--- src/rtl/id_ex_controller.sv ---
// ID/EX control stage: decodes opcode/func into the execute control bundle
// and registers it, honouring stall/flush and trapping illegal encodings.
module id_ex_controller #(
  parameter int ALUOP_W      = 4,
  parameter bit TRAP_ILLEGAL = 1'b1
) (
  input  logic               clk,
  input  logic               rst,
  input  logic               id_valid,
  input  logic [5:0]         opcode,
  input  logic [5:0]         func,
  input  logic               stall,
  input  logic               flush,
  output logic               ex_valid,
  output logic [ALUOP_W-1:0] ex_aluop,
  output logic               ex_alusrc,
  output logic               ex_regdst,
  output logic               ex_regwrite,
  output logic               ex_readmem,
  output logic               ex_writemem,
  output logic               ex_memtoreg,
  output logic               ex_branch,
  output logic               ex_branch_ne,
  output logic               ex_jump,
  output logic               ex_zeroext,
  output logic               illegal,
  output logic [5:0]         illegal_opcode,
  output logic [5:0]         illegal_func
);

  localparam logic [ALUOP_W-1:0] ALU_NOP  = ALUOP_W'(0);
  localparam logic [ALUOP_W-1:0] ALU_ADD  = ALUOP_W'(1);
  localparam logic [ALUOP_W-1:0] ALU_ADDU = ALUOP_W'(2);
  localparam logic [ALUOP_W-1:0] ALU_SUB  = ALUOP_W'(3);
  localparam logic [ALUOP_W-1:0] ALU_SUBU = ALUOP_W'(4);
  localparam logic [ALUOP_W-1:0] ALU_AND  = ALUOP_W'(5);
  localparam logic [ALUOP_W-1:0] ALU_OR   = ALUOP_W'(6);
  localparam logic [ALUOP_W-1:0] ALU_NOR  = ALUOP_W'(7);
  localparam logic [ALUOP_W-1:0] ALU_SLL  = ALUOP_W'(8);
  localparam logic [ALUOP_W-1:0] ALU_SRL  = ALUOP_W'(9);
  localparam logic [ALUOP_W-1:0] ALU_SRA  = ALUOP_W'(10);
  localparam logic [ALUOP_W-1:0] ALU_SLT  = ALUOP_W'(11);

  typedef struct packed {
    logic [ALUOP_W-1:0] aluop;
    logic               alusrc;
    logic               regdst;
    logic               regwrite;
    logic               readmem;
    logic               writemem;
    logic               memtoreg;
    logic               branch;
    logic               branch_ne;
    logic               jump;
    logic               zeroext;
  } ctrl_t;

  localparam ctrl_t CTRL_NOP = '{aluop: ALU_NOP, default: 1'b0};

  ctrl_t      dec;
  logic       legal;
  ctrl_t      ctrl_d, ctrl_q;
  logic       valid_d, valid_q;
  logic       ill_d, ill_q;
  logic [5:0] ill_op_d, ill_op_q;
  logic [5:0] ill_fn_d, ill_fn_q;

  always_comb begin
    dec   = CTRL_NOP;
    legal = 1'b1;
    unique case (opcode)
      6'h00: begin
        dec.regdst   = 1'b1;
        dec.regwrite = 1'b1;
        unique case (func)
          6'h20:   dec.aluop = ALU_ADD;
          6'h21:   dec.aluop = ALU_ADDU;
          6'h22:   dec.aluop = ALU_SUB;
          6'h23:   dec.aluop = ALU_SUBU;
          6'h24:   dec.aluop = ALU_AND;
          6'h25:   dec.aluop = ALU_OR;
          6'h27:   dec.aluop = ALU_NOR;
          6'h00:   dec.aluop = ALU_SLL;
          6'h02:   dec.aluop = ALU_SRL;
          6'h03:   dec.aluop = ALU_SRA;
          6'h2A:   dec.aluop = ALU_SLT;
          default: legal     = 1'b0;
        endcase
      end
      6'h08, 6'h09, 6'h0A: begin
        dec.alusrc   = 1'b1;
        dec.regwrite = 1'b1;
        dec.aluop    = (opcode == 6'h08) ? ALU_ADD :
                       (opcode == 6'h09) ? ALU_ADDU : ALU_SLT;
      end
      6'h0C, 6'h0D: begin
        dec.alusrc   = 1'b1;
        dec.regwrite = 1'b1;
        dec.zeroext  = 1'b1;
        dec.aluop    = (opcode == 6'h0C) ? ALU_AND : ALU_OR;
      end
      6'h23: begin
        dec.aluop    = ALU_ADD;
        dec.alusrc   = 1'b1;
        dec.regwrite = 1'b1;
        dec.readmem  = 1'b1;
        dec.memtoreg = 1'b1;
      end
      6'h2B: begin
        dec.aluop    = ALU_ADD;
        dec.alusrc   = 1'b1;
        dec.writemem = 1'b1;
      end
      6'h04, 6'h05: begin
        dec.aluop     = ALU_SUB;
        dec.branch    = 1'b1;
        dec.branch_ne = opcode[0];
      end
      6'h02:   dec.jump = 1'b1;
      default: legal    = 1'b0;
    endcase
    // Illegal encodings never leak partial control bits.
    if (!legal) dec = CTRL_NOP;
  end

  always_comb begin
    valid_d  = valid_q;
    ctrl_d   = ctrl_q;
    ill_d    = ill_q;
    ill_op_d = ill_op_q;
    ill_fn_d = ill_fn_q;
    if (flush) begin
      valid_d = 1'b0;
      ctrl_d  = CTRL_NOP;
    end else if (stall) begin
      valid_d = valid_q;
    end else if (!id_valid) begin
      valid_d = 1'b0;
      ctrl_d  = CTRL_NOP;
    end else if (legal) begin
      valid_d = 1'b1;
      ctrl_d  = dec;
    end else if (TRAP_ILLEGAL) begin
      valid_d = 1'b0;
      ctrl_d  = CTRL_NOP;
      if (!ill_q) begin
        ill_d    = 1'b1;
        ill_op_d = opcode;
        ill_fn_d = (opcode == 6'h00) ? func : 6'h00;
      end
    end else begin
      valid_d = 1'b1;
      ctrl_d  = CTRL_NOP;
    end
  end

  always_ff @(posedge clk) begin
    if (rst) begin
      valid_q  <= 1'b0;
      ctrl_q   <= CTRL_NOP;
      ill_q    <= 1'b0;
      ill_op_q <= 6'h00;
      ill_fn_q <= 6'h00;
    end else begin
      valid_q  <= valid_d;
      ctrl_q   <= ctrl_d;
      ill_q    <= ill_d;
      ill_op_q <= ill_op_d;
      ill_fn_q <= ill_fn_d;
    end
  end

  assign ex_valid       = valid_q;
  assign ex_aluop       = ctrl_q.aluop;
  assign ex_alusrc      = ctrl_q.alusrc;
  assign ex_regdst      = ctrl_q.regdst;
  assign ex_regwrite    = ctrl_q.regwrite;
  assign ex_readmem     = ctrl_q.readmem;
  assign ex_writemem    = ctrl_q.writemem;
  assign ex_memtoreg    = ctrl_q.memtoreg;
  assign ex_branch      = ctrl_q.branch;
  assign ex_branch_ne   = ctrl_q.branch_ne;
  assign ex_jump        = ctrl_q.jump;
  assign ex_zeroext     = ctrl_q.zeroext;
  assign illegal        = ill_q;
  assign illegal_opcode = ill_op_q;
  assign illegal_func   = ill_fn_q;

endmodule

--- config.mk ---
export PLATFORM = ihp-sg13g2
export DESIGN_NAME = id_ex_controller
export DESIGN_NICKNAME = d
export VERILOG_FILES = /design/src/rtl/id_ex_controller.sv
export SDC_FILE = /design/constraint.sdc
export NUM_CORES = 1
export LEC_CHECK = 0
export BUFFER_PORTS_ARGS = -buffer_cell sg13g2_buf_2
export CORE_MARGIN = 24
export CORE_UTILIZATION = 35
export CTS_BUF_LIST = sg13g2_buf_16
export DETAILED_ROUTE_END_ITERATION = 10
export HOLD_SLACK_MARGIN = 0.12
export PLACE_DENSITY = 0.53
export SYNTH_ARGS = -nofsm -noshare
export SYNTH_HDL_FRONTEND = slang
export SYNTH_SLANG_ARGS = --single-unit
export TNS_END_PERCENT = 100
--- constraint.sdc ---
create_clock -name clk -period 1.5 [get_ports clk]
set_input_delay 0.225 -clock clk [delete_from_list [all_inputs] [get_ports clk]]
set_output_delay 0.225 -clock clk [all_outputs]
set_load 0.01 [all_outputs]
--- ihp-sg13g2_excerpts/config.mk ---
# Excerpt of ihp-sg13g2/config.mk
# A value set with ?= is a default, which the design's own settings replace.
export DONT_USE_CELLS += \
sg13g2_lgcp_1 \
sg13g2_sighold \
sg13g2_slgcp_1 \
sg13g2_dfrbp_2
export IO_PLACER_V ?= Metal2
export IO_PLACER_H ?= Metal3
export MIN_ROUTING_LAYER    ?= Metal2
export MAX_ROUTING_LAYER    ?= Metal5
--- ihp-sg13g2_excerpts/tech.lef ---
# Excerpt of ihp-sg13g2/lef/sg13g2_tech.lef
LAYER Metal1
  TYPE ROUTING ;
  DIRECTION HORIZONTAL ;
  PITCH 0.42 ;
  WIDTH 0.16 ;
END Metal1
LAYER Metal2
  TYPE ROUTING ;
  DIRECTION VERTICAL ;
  PITCH 0.48 ;
  WIDTH 0.20 ;
END Metal2
LAYER Metal3
  TYPE ROUTING ;
  DIRECTION HORIZONTAL ;
  PITCH 0.42 ;
  WIDTH 0.20 ;
END Metal3
LAYER Metal4
  TYPE ROUTING ;
  DIRECTION VERTICAL ;
  PITCH 0.48 ;
  WIDTH 0.20 ;
END Metal4
LAYER Metal5
  TYPE ROUTING ;
  DIRECTION HORIZONTAL ;
  PITCH 0.42 ;
  WIDTH 0.20 ;
END Metal5
# Excerpt of ihp-sg13g2/lef/sg13g2_stdcell.lef
SITE CoreSite
  CLASS CORE ;
  SIZE 0.48 BY 3.78 ;
END CoreSite
--- ihp-sg13g2_excerpts/setRC.tcl ---
# Excerpt of ihp-sg13g2/setRC.tcl
# Resistance in kohm and capacitance in pF, per um of wire. Final timing uses extracted values instead.
set_layer_rc -layer Metal2 -resistance 2.53519E-03 -capacitance 1.69121E-04
set_layer_rc -layer Metal3 -resistance 1.54329E-03 -capacitance 1.82832E-04
set_layer_rc -layer Metal4 -resistance 6.31424E-04 -capacitance 1.66454E-04
set_layer_rc -layer Metal5 -resistance 6.84051E-04 -capacitance 8.57431E-05
set_wire_rc -signal -resistance 2.07259E-03 -capacitance 1.73072E-04
set_wire_rc -clock -resistance 2.48603E-03 -capacitance 1.44812E-04
--- ihp-sg13g2_excerpts/cells.lib ---
/* Parts of the Liberty data used for synthesis and timing (excerpt, values as in the source).
   Cells: for some kinds of gate, the type with the most total area after synthesis of the first
   run. Some cells of the worst setup path after layout of the first run are included. Some of that
   path's arcs have their delay table, with only the index points near the path's slews and loads.
   Of an arc's conditions, only those that set its delay on the path are kept. Other cells,
   attributes and tables are omitted. */
/* ihp-sg13g2/lib/sg13g2_stdcell_typ_1p20V_25C.lib */
library (sg13g2_stdcell_typ_1p20V_25C) {
  delay_model : table_lookup;
  capacitive_load_unit (1,pf);
  leakage_power_unit : "1pW";
  time_unit : "1ns";
  voltage_unit : "1V";
  nom_temperature : 25;
  nom_voltage : 1.2;
  operating_conditions (sg13g2_stdcell_typ_1p20V_25C) {
    process : 1;
    temperature : 25;
    voltage : 1.2;
  }
  lu_table_template (TIMING_DELAY_7x7ds1) {
    variable_1 : input_net_transition;
    variable_2 : total_output_net_capacitance;
  }
  cell (sg13g2_a21oi_2) {
    area : 14.5152;
    pin (Y) {
      direction : "output";
      function : "!((A1*A2)+B1)";
      timing () {
        related_pin : "A1";
        timing_sense : negative_unate;
        timing_type : combinational;
        cell_fall (TIMING_DELAY_7x7ds1) {
          index_1 ("0.174, 0.3294");
          index_2 ("0.001, 0.0468");
          values ( \
            "0.0806653, 0.212489", \
            "0.103948, 0.270867" \
          );
        }
      }
    }
    pin (A1) {
      direction : "input";
      capacitance : 0.00581304;
    }
    pin (A2) {
      direction : "input";
      capacitance : 0.00608028;
    }
    pin (B1) {
      direction : "input";
      capacitance : 0.00564011;
    }
  }
  cell (sg13g2_buf_2) {
    area : 9.072;
    pin (X) {
      direction : "output";
      function : "A";
      timing () {
        related_pin : "A";
        timing_sense : positive_unate;
        timing_type : combinational;
        cell_rise (TIMING_DELAY_7x7ds1) {
          index_1 ("0.0186, 0.0966");
          index_2 ("0.001, 0.0468");
          values ( \
            "0.0560683, 0.126202", \
            "0.0935084, 0.164723" \
          );
        }
      }
    }
    pin (A) {
      direction : "input";
      capacitance : 0.00261926;
    }
  }
  cell (sg13g2_dfrbpq_1) {
    area : 48.9888;
    cell_leakage_power : 510.516;
    pin (Q) {
      direction : "output";
      function : "IQ";
    }
    pin (CLK) {
      direction : "input";
      capacitance : 0.00276968;
    }
    pin (D) {
      direction : "input";
      capacitance : 0.00141962;
    }
    pin (RESET_B) {
      direction : "input";
      capacitance : 0.00508666;
    }
    ff (IQ,IQN) {
      clear : "RESET_B'";
      clocked_on : "CLK";
      next_state : "D";
    }
  }
  cell (sg13g2_mux2_1) {
    area : 18.144;
    cell_leakage_power : 246.339;
    pin (X) {
      direction : "output";
      function : "(!S*A0)+(S*A1)";
    }
    pin (A0) {
      direction : "input";
      capacitance : 0.00278055;
    }
    pin (A1) {
      direction : "input";
      capacitance : 0.00288461;
    }
    pin (S) {
      direction : "input";
      capacitance : 0.00505031;
    }
  }
  cell (sg13g2_mux2_2) {
    area : 19.9584;
    pin (X) {
      direction : "output";
      function : "(!S*A0)+(S*A1)";
      timing () {
        related_pin : "S";
        timing_sense : positive_unate;
        timing_type : combinational;
        when : "(!A0 * A1)";
        cell_fall (TIMING_DELAY_7x7ds1) {
          index_1 ("0.0966, 0.174");
          index_2 ("0.001, 0.0468, 0.078");
          values ( \
            "0.16078, 0.239513, 0.277549", \
            "0.184982, 0.264767, 0.302877" \
          );
        }
      }
    }
    pin (A0) {
      direction : "input";
      capacitance : 0.00277208;
    }
    pin (A1) {
      direction : "input";
      capacitance : 0.00287527;
    }
    pin (S) {
      direction : "input";
      capacitance : 0.00504218;
    }
  }
  cell (sg13g2_nor2b_1) {
    area : 9.072;
    cell_leakage_power : 130.258;
    pin (Y) {
      direction : "output";
      function : "!(A+!B_N)";
      timing () {
        related_pin : "B_N";
        timing_sense : positive_unate;
        timing_type : combinational;
        cell_rise (TIMING_DELAY_7x7ds1) {
          index_1 ("0.0186, 0.0966");
          index_2 ("0.001, 0.0234");
          values ( \
            "0.0718906, 0.203199", \
            "0.105429, 0.236985" \
          );
        }
      }
    }
    pin (A) {
      direction : "input";
      capacitance : 0.00292348;
    }
    pin (B_N) {
      direction : "input";
      capacitance : 0.00226593;
    }
  }
  cell (sg13g2_o21ai_1) {
    area : 9.072;
    pin (Y) {
      direction : "output";
      function : "!((A1+A2)*B1)";
      timing () {
        related_pin : "A2";
        timing_sense : negative_unate;
        timing_type : combinational;
        cell_rise (TIMING_DELAY_7x7ds1) {
          index_1 ("0.0186, 0.0966, 0.174");
          index_2 ("0.001, 0.0234");
          values ( \
            "0.0584838, 0.216364", \
            "0.0878974, 0.251992", \
            "0.108542, 0.286795" \
          );
        }
      }
    }
    pin (A1) {
      direction : "input";
      capacitance : 0.00337155;
    }
    pin (A2) {
      direction : "input";
      capacitance : 0.0033406;
    }
    pin (B1) {
      direction : "input";
      capacitance : 0.00320963;
    }
  }
}
The excerpt's cells in the synthesized netlist of the first run:

Instances and area
* dfrbpq_1: number 27, area 1322.7 µm²
* mux2_1: number 12, area 217.7 µm²
* nor2b_1: number 19, area 172.4 µm²
* o21ai_1: number 7, area 63.5 µm²
* mux2_2: number 2, area 39.9 µm²
* a21oi_2: number 1, area 14.5 µm²
* buf_2: number 1, area 9.1 µm²
* types not in the excerpt (24): number 118, area 1149.9 µm²
* all cells: number 187, area 2989.7 µm²

Cell delays on the worst setup path of the routed design of the first run:

Loads are pin plus wire capacitance. Wire resistance can move a delay away from a plain table lookup.

* path type: in2reg
* arrival at the input port: 0.2250 ns

Arc by arc
* buf_2: timing arc A to X, edge in and out rise to rise, input wire delay 0.0000 ns, slew at the input 0.0001 ns, output load 0.0312 pF, arc delay 0.0930 ns, arrival at the output 0.3181 ns
* nor2b_1: timing arc B_N to Y, edge in and out rise to rise, input wire delay 0.0003 ns, slew at the input 0.0721 ns, output load 0.0120 pF, arc delay 0.1592 ns, arrival at the output 0.4775 ns
* a22oi_1: timing arc A2 to Y, edge in and out rise to fall, input wire delay 0.0001 ns, slew at the input 0.1161 ns, output load 0.0038 pF, arc delay 0.0968 ns, arrival at the output 0.5744 ns
* o21ai_1: timing arc A2 to Y, edge in and out fall to rise, input wire delay 0.0000 ns, slew at the input 0.0579 ns, output load 0.0184 pF, arc delay 0.1985 ns, arrival at the output 0.7729 ns
* a21oi_2: timing arc A1 to Y, edge in and out rise to fall, input wire delay 0.0002 ns, slew at the input 0.2105 ns, output load 0.0060 pF, arc delay 0.1014 ns, arrival at the output 0.8745 ns
* buf_1: timing arc A to X, edge in and out fall to fall, input wire delay 0.0000 ns, slew at the input 0.0679 ns, output load 0.0313 pF, arc delay 0.1469 ns, arrival at the output 1.0215 ns
* mux2_2: timing arc S to X, edge in and out fall to fall, input wire delay 0.0003 ns, slew at the input 0.1026 ns, output load 0.0021 pF, arc delay 0.1645 ns, arrival at the output 1.1863 ns

* arrival: 1.1863 ns
* data required time: 1.5162 ns
* setup slack: 0.3299 ns

==> results.json, run 1 <==
{
  "totalNegativeSetupSlack_ns": 0,
  "floorplan.initialDensity": 0.373,
  "netlist-cell-type-count": 31,
  "core-area_sq_um": 8010,
  "power_mw": 1.82,
  "rsz0062_at_grt": "no",
  "wl_per_cell_um": 24.0,
  "finalWirelength_um": 6380,
  "fp.dieH_um": 140,
  "leakagePower_nw": 282,
  "netlist_area_sq_um": 2990,
  "synth-main-ff-cell": "dfrbpq_1",
  "vias_per_cell": 5.49,
  "timing.rr.start": "illegal",
  "num_rows": 23,
  "antenna_found_initial": 0,
  "die_area_sq_um": 19700,
  "hp-class": "reg -> reg",
  "grt_max_degree": 9,
  "yosys.area.top_type": "dfrbpq_1",
  "report.final.slew_viol_count": 0,
  "area_growth_pct": 25.5,
  "grt_pass1_vias": 1551,
  "grt_first_pass_wirelength_um": 9910,
  "clk_root_buffer_cell": "buf_16",
  "io_buffers": 44,
  "die_x_um": 140,
  "worstSetupEndpointType": "flop",
  "cts_setup_buffers": 0,
  "status": "completed",
  "worst_slew_pin_slew_ns": 0.322,
  "synth_cells": 187,
  "hold_viol_final": 0,
  "cp_data_arrival_time_ns": 1.19,
  "fin_crit_ns": 1.17,
  "drt_iter0_drc": 70,
  "drc": 0,
  "vdd_drop_max_uv": 3430,
  "cts_resized": 0,
  "drtPass1Iterations": 4,
  "antenna_cells": 0,
  "wl_metal4_um": 55,
  "io_pins": 45,
  "clock.fmax_mhz": 855,
  "num-nets-final": 284,
  "synth_top_area_frac": 0.442,
  "place_congestion": 0.513,
  "post_synth.cell_area_avg_sq_um": 16.0,
  "setup_viol": 0,
  "htree_levels": 2,
  "critPathMaxFanout": 7,
  "cts.hold.buffers_added": 0,
  "cap_viol_max_count": 0,
  "wl_metal3_um": 3080,
  "cts_sinks": 27,
  "synth.most_common_cell": "dfrbpq_1",
  "slew_headroom": 0.872,
  "cts_tree": "done",
  "fin_worst_skew_ns": 0.00121,
  "ant_nets": 0,
  "synth-seq-cells": 27,
  "overflow": 0,
  "clk_latency_ns": 0.13,
  "dp_hpwl_um": 5250,
  "synth.yosys.warnings": 1,
  "min_from": "ex_regwrite",
  "drive_above_1_share": 0.214,
  "synth_area_leaders": "dfrbpq_1 44%, mux2_1 7.3%, nor2b_1 5.8%",
  "min_period_over_period": 0.780,
  "routed-via-count": 1460,
  "drv_fanout": 0,
  "yosysSeqAreaShare": 0.442,
  "numCtsBuffers": 5,
  "clockBufferDepth": 2,
  "critical_path_class": "in -> reg",
  "worstPathRequired_ns": 1.52,
  "clk_pin_slew_worst_paths_ns": 0.02,
  "p_per_area_nw_per_um2": 485,
  "synth_common_cells": "27 x dfrbpq_1, 20 x nor2_1, 19 x nor2b_1",
  "critPathLaunchType": "primary input",
  "startpoint": "func[1]",
  "nWellTaps": 0,
  "grt_use_total": 0.0454,
  "wl_metal2_um": 3250
}
cells by family after synthesis:
group           synth area share
mux                       0.0862
buf+inv                   0.0698
flops                      0.442
xor+xnor                 0.00486
simple gates               0.279
compound gates             0.115
other cells              0.00243
sequential cells by signal (all words and copies together) (netlist names):
name	cells
ex_memtoreg	1
ex_aluop	4
illegal	1
ex_alusrc	1
ex_regdst	1
illegal_opcode	6
ex_branch_ne	1
illegal_func	6
ex_writemem	1
ex_valid	1
ex_branch	1
ex_jump	1
ex_zeroext	1
ex_regwrite	1
routing by layer:
layer,part of all wire,global-route usage
Metal2,0.51,0.108
Metal3,0.48,0.0770
Metal4,0.0086,0
Metal5,0,0
path summary, 6_finish.rpt:
kind / to / depth (start not counted) / slack [ns]
setup reg to reg: illegal_func[5] / 4 / 0.55
hold reg to reg: ex_regwrite / 2 / 0.30
setup / recovery: illegal_func[5] / 7 / 0.33
hold / removal: ex_regwrite / 2 / 0.30
worst max-delay path, stage by stage:
cell and delay (ns):
buf_2 0.09, nor2b_1 0.16, a22oi_1 0.10, o21ai_1 0.20, a21oi_2 0.10, buf_1 0.15, mux2_2 0.16
per-stage QoR:
stage	util	hold WS (ns)	std cells	instance area [sq um]	setup WS [ns]
3_3_place_gp	0.439	0.295	260	3520	0.185
4_1_cts	0.468	0.301	266	3750	0.320
6_report	0.468	0.300	266	3750	0.330
3_5_place_dp	0.439	0.296	260	3520	0.173
5_1_grt	0.468	0.307	266	3750	0.227
2_1_floorplan	-	0.298	213	3180	0.324
final cells by class:
| type | count | area (sq um) |
|---|---|---|
| sequential | 27 | 1320 |
| timing repair buffer | 60 | 517 |
| inverter | 6 | 32.7 |
| clock inverter | 1 | 5.44 |
| fill | 509 | 4260 |
| tie | 27 | 196 |
| clock buffer | 5 | 227 |
| multi-input combinational | 140 | 1450 |
placed cells by master, fill, tap and decap left out, drive strengths merged, types with 8 or more instances in the layout:
cell	n
a21oi	10
nor2b	19
buf	65
nand2b	9
mux2	14
tiehi	27
nor3	8
a22oi	12
dfrbpq	27
or2	8
and2	8
nor2	20
report_power, final:
part	switching (mW)	internal [mW]
logic	0.0800	0.0577
registers	0.00249	0.986
clock network	0.206	0.487
(Power assumes the default switching activity.)
==> run 2: changes to the inputs <==
Clock period 1.5 ns to 1.1 ns, I/O delays scaled along.
==> results.json, run 2 (synthesis gave the netlist of run 1 again) <==
{
  "hp-class": "in -> reg",
  "wl_metal4_um": 34,
  "p_int_mw": 2.10,
  "clk_root_buffer_cell": "buf_16",
  "path_cells": "buf_2 > buf_1 > nor2_1 > nor3_1 > or4_1 > a21oi_2 > buf_4 > mux2_2",
  "max_stage_delay_ns": 0.19,
  "wl_metal3_um": 3060,
  "critPathMaxFanout": 7,
  "utilization": 0.495,
  "nWellTaps": 0,
  "drt_iter0_drc": 64,
  "cpLargestDelayFamily": "simple AND/OR/NAND/NOR gates",
  "htree_levels": 2,
  "dp_hpwl_um": 5550,
  "fillers": 511,
  "grt_pass1_vias": 1657,
  "die_area_sq_um": 19700,
  "wl_per_cell_um": 22.4,
  "rsz0062_at_grt": "yes",
  "slowest_stage": "or4_1",
  "cts_resized": 0,
  "cap_viol_max_count": 0,
  "vdd_drop_max_uv": 6480,
  "num-nets-final": 310,
  "vias_per_cell": 5.23,
  "cts_sinks": 27,
  "cp_num_buf_inv": 3,
  "fp.dieH_um": 140,
  "cp_data_arrival_time_ns": 1.07,
  "routed-via-count": 1527,
  "wl_metal2_um": 3460,
  "antenna_cells": 0,
  "clock_power_share": 0.376,
  "numCtsBuffers": 5,
  "overflow": 0,
  "antenna_found_initial": 0,
  "num_rows": 23,
  "drtPass1Iterations": 4,
  "drive_above_1_share": 0.216,
  "status": "completed",
  "critPathLaunchType": "primary input",
  "grt_first_pass_wirelength_um": 10300,
  "cts_tree": "done",
  "seqPwrFrac": 0.540,
  "die_x_um": 140,
  "io_buffers": 44,
  "p_per_area_nw_per_um2": 630,
  "clk_pin_slew_worst_paths_ns": 0.02,
  "clockBufferDepth": 2,
  "report.final.slew_viol_count": 0,
  "leakagePower_nw": 267,
  "grt_max_degree": 9,
  "io_pins": 45,
  "final_common_cell": "buf_2",
  "ant_nets": 0,
  "clock.fmax_mhz": 947,
  "place_inst": 286,
  "drv_fanout": 0,
  "final_cells": 292,
  "final_cell_mix": "48 x buf_2, 36 x buf_1, 27 x dfrbpq_1, 27 x tiehi, 20 x nor2_1",
  "hold_viol_final": 0,
  "worstSetupEndpointType": "flop",
  "fin_worst_skew_ns": 0.000589,
  "slew_headroom": 0.912,
  "worstPathRequired_ns": 1.12,
  "switchingPower_mw": 0.391,
  "fin_crit_ns": 1.06,
  "combPwrFrac": 0.084,
  "worst_slew_pin_slew_ns": 0.220,
  "core-area_sq_um": 8010,
  "setup_viol": 0,
  "floorplan.initialDensity": 0.373,
  "min_period_over_period": 0.960,
  "area_growth_pct": 32.6,
  "clk_latency_ns": 0.13,
  "place_congestion": 0.514,
  "critical_path_class": "in -> reg",
  "finalWirelength_um": 6550,
  "switching_share": 0.157,
  "grt_use_total": 0.0465,
  "drc": 0
}
-- run 2: metrics by stage --
| stage | TNS (ns) | power (mW) | hold WS [ns] | setup WS, ns | area (sq um) |
|---|---|---|---|---|---|
| 3_5_place_dp | -0.906 | 1.57 | 0.290 | -0.0920 | 3730 |
| 6_report | 0 | 2.50 | 0.269 | 0.0435 | 3960 |
| 4_1_cts | 0 | 2.51 | 0.266 | 0.0510 | 3960 |
| 2_1_floorplan | -0.0234 | 1.49 | 0.276 | -0.00251 | 3180 |
| 3_3_place_gp | -0.982 | 1.57 | 0.286 | -0.0988 | 3730 |
| 5_1_grt | -0.0795 | 2.58 | 0.293 | -0.0217 | 3960 |
-- run 2: worst paths after layout --
kind | start | slack, ns | end | cells past startpoint
worst max-delay path | opcode[2] | 0.04 | illegal_opcode[4] | 8
worst min-delay path | rst | 0.27 | illegal | 3
worst max register to register | illegal | 0.14 | illegal_opcode[4] | 4
worst min register to register | ex_valid | 0.30 | ex_valid | 2
-- run 2: worst reg2reg max path, delay by kind of cell, from the launching register on --
kind            cells  stage delay (ns)
simple gates        1             0.24
flops               1             0.19
mux                 1             0.18
buf+inv             1             0.14
compound gates      1             0.09
-- run 2: layout make-up --
type / instances / area [sq um] / share of cell area
Multi-Input combinational cell: 140 / 1460 / 0.367
Timing Repair Buffer: 86 / 726 / 0.183
Tie cell: 27 / 196 / 0.0494
Sequential cell: 27 / 1320 / 0.334
Inverter: 6 / 32.7 / 0.00824
Clock inverter: 1 / 5.44 / 0.00137
Clock buffer: 5 / 227 / 0.0572
-- run 2: metal layers --
layer | GRT usage | up-vias | part of all wire
Metal3 | 0.0803 | 8 | 0.47
Metal1 | - | 846 | -
Metal2 | 0.108 | 673 | 0.53
Metal4 | 0 | 0 | 0.0052
Metal5 | 0 | - | 0
-- run 2: power groups by stage --
stage,registers (mW),logic [mW],clock network [mW]
final,1.35,0.209,0.938
after detailed placement,1.36,0.209,0
after CTS,1.35,0.210,0.956
after global routing,1.35,0.236,0.997
after floorplan,1.36,0.133,0
after global placement,1.36,0.211,0
-- run 2: what timing repair did --
action	in CTS	in global routing
setup buffers	0	0
hold buffers	0	0
setup endpoints to repair	0	8
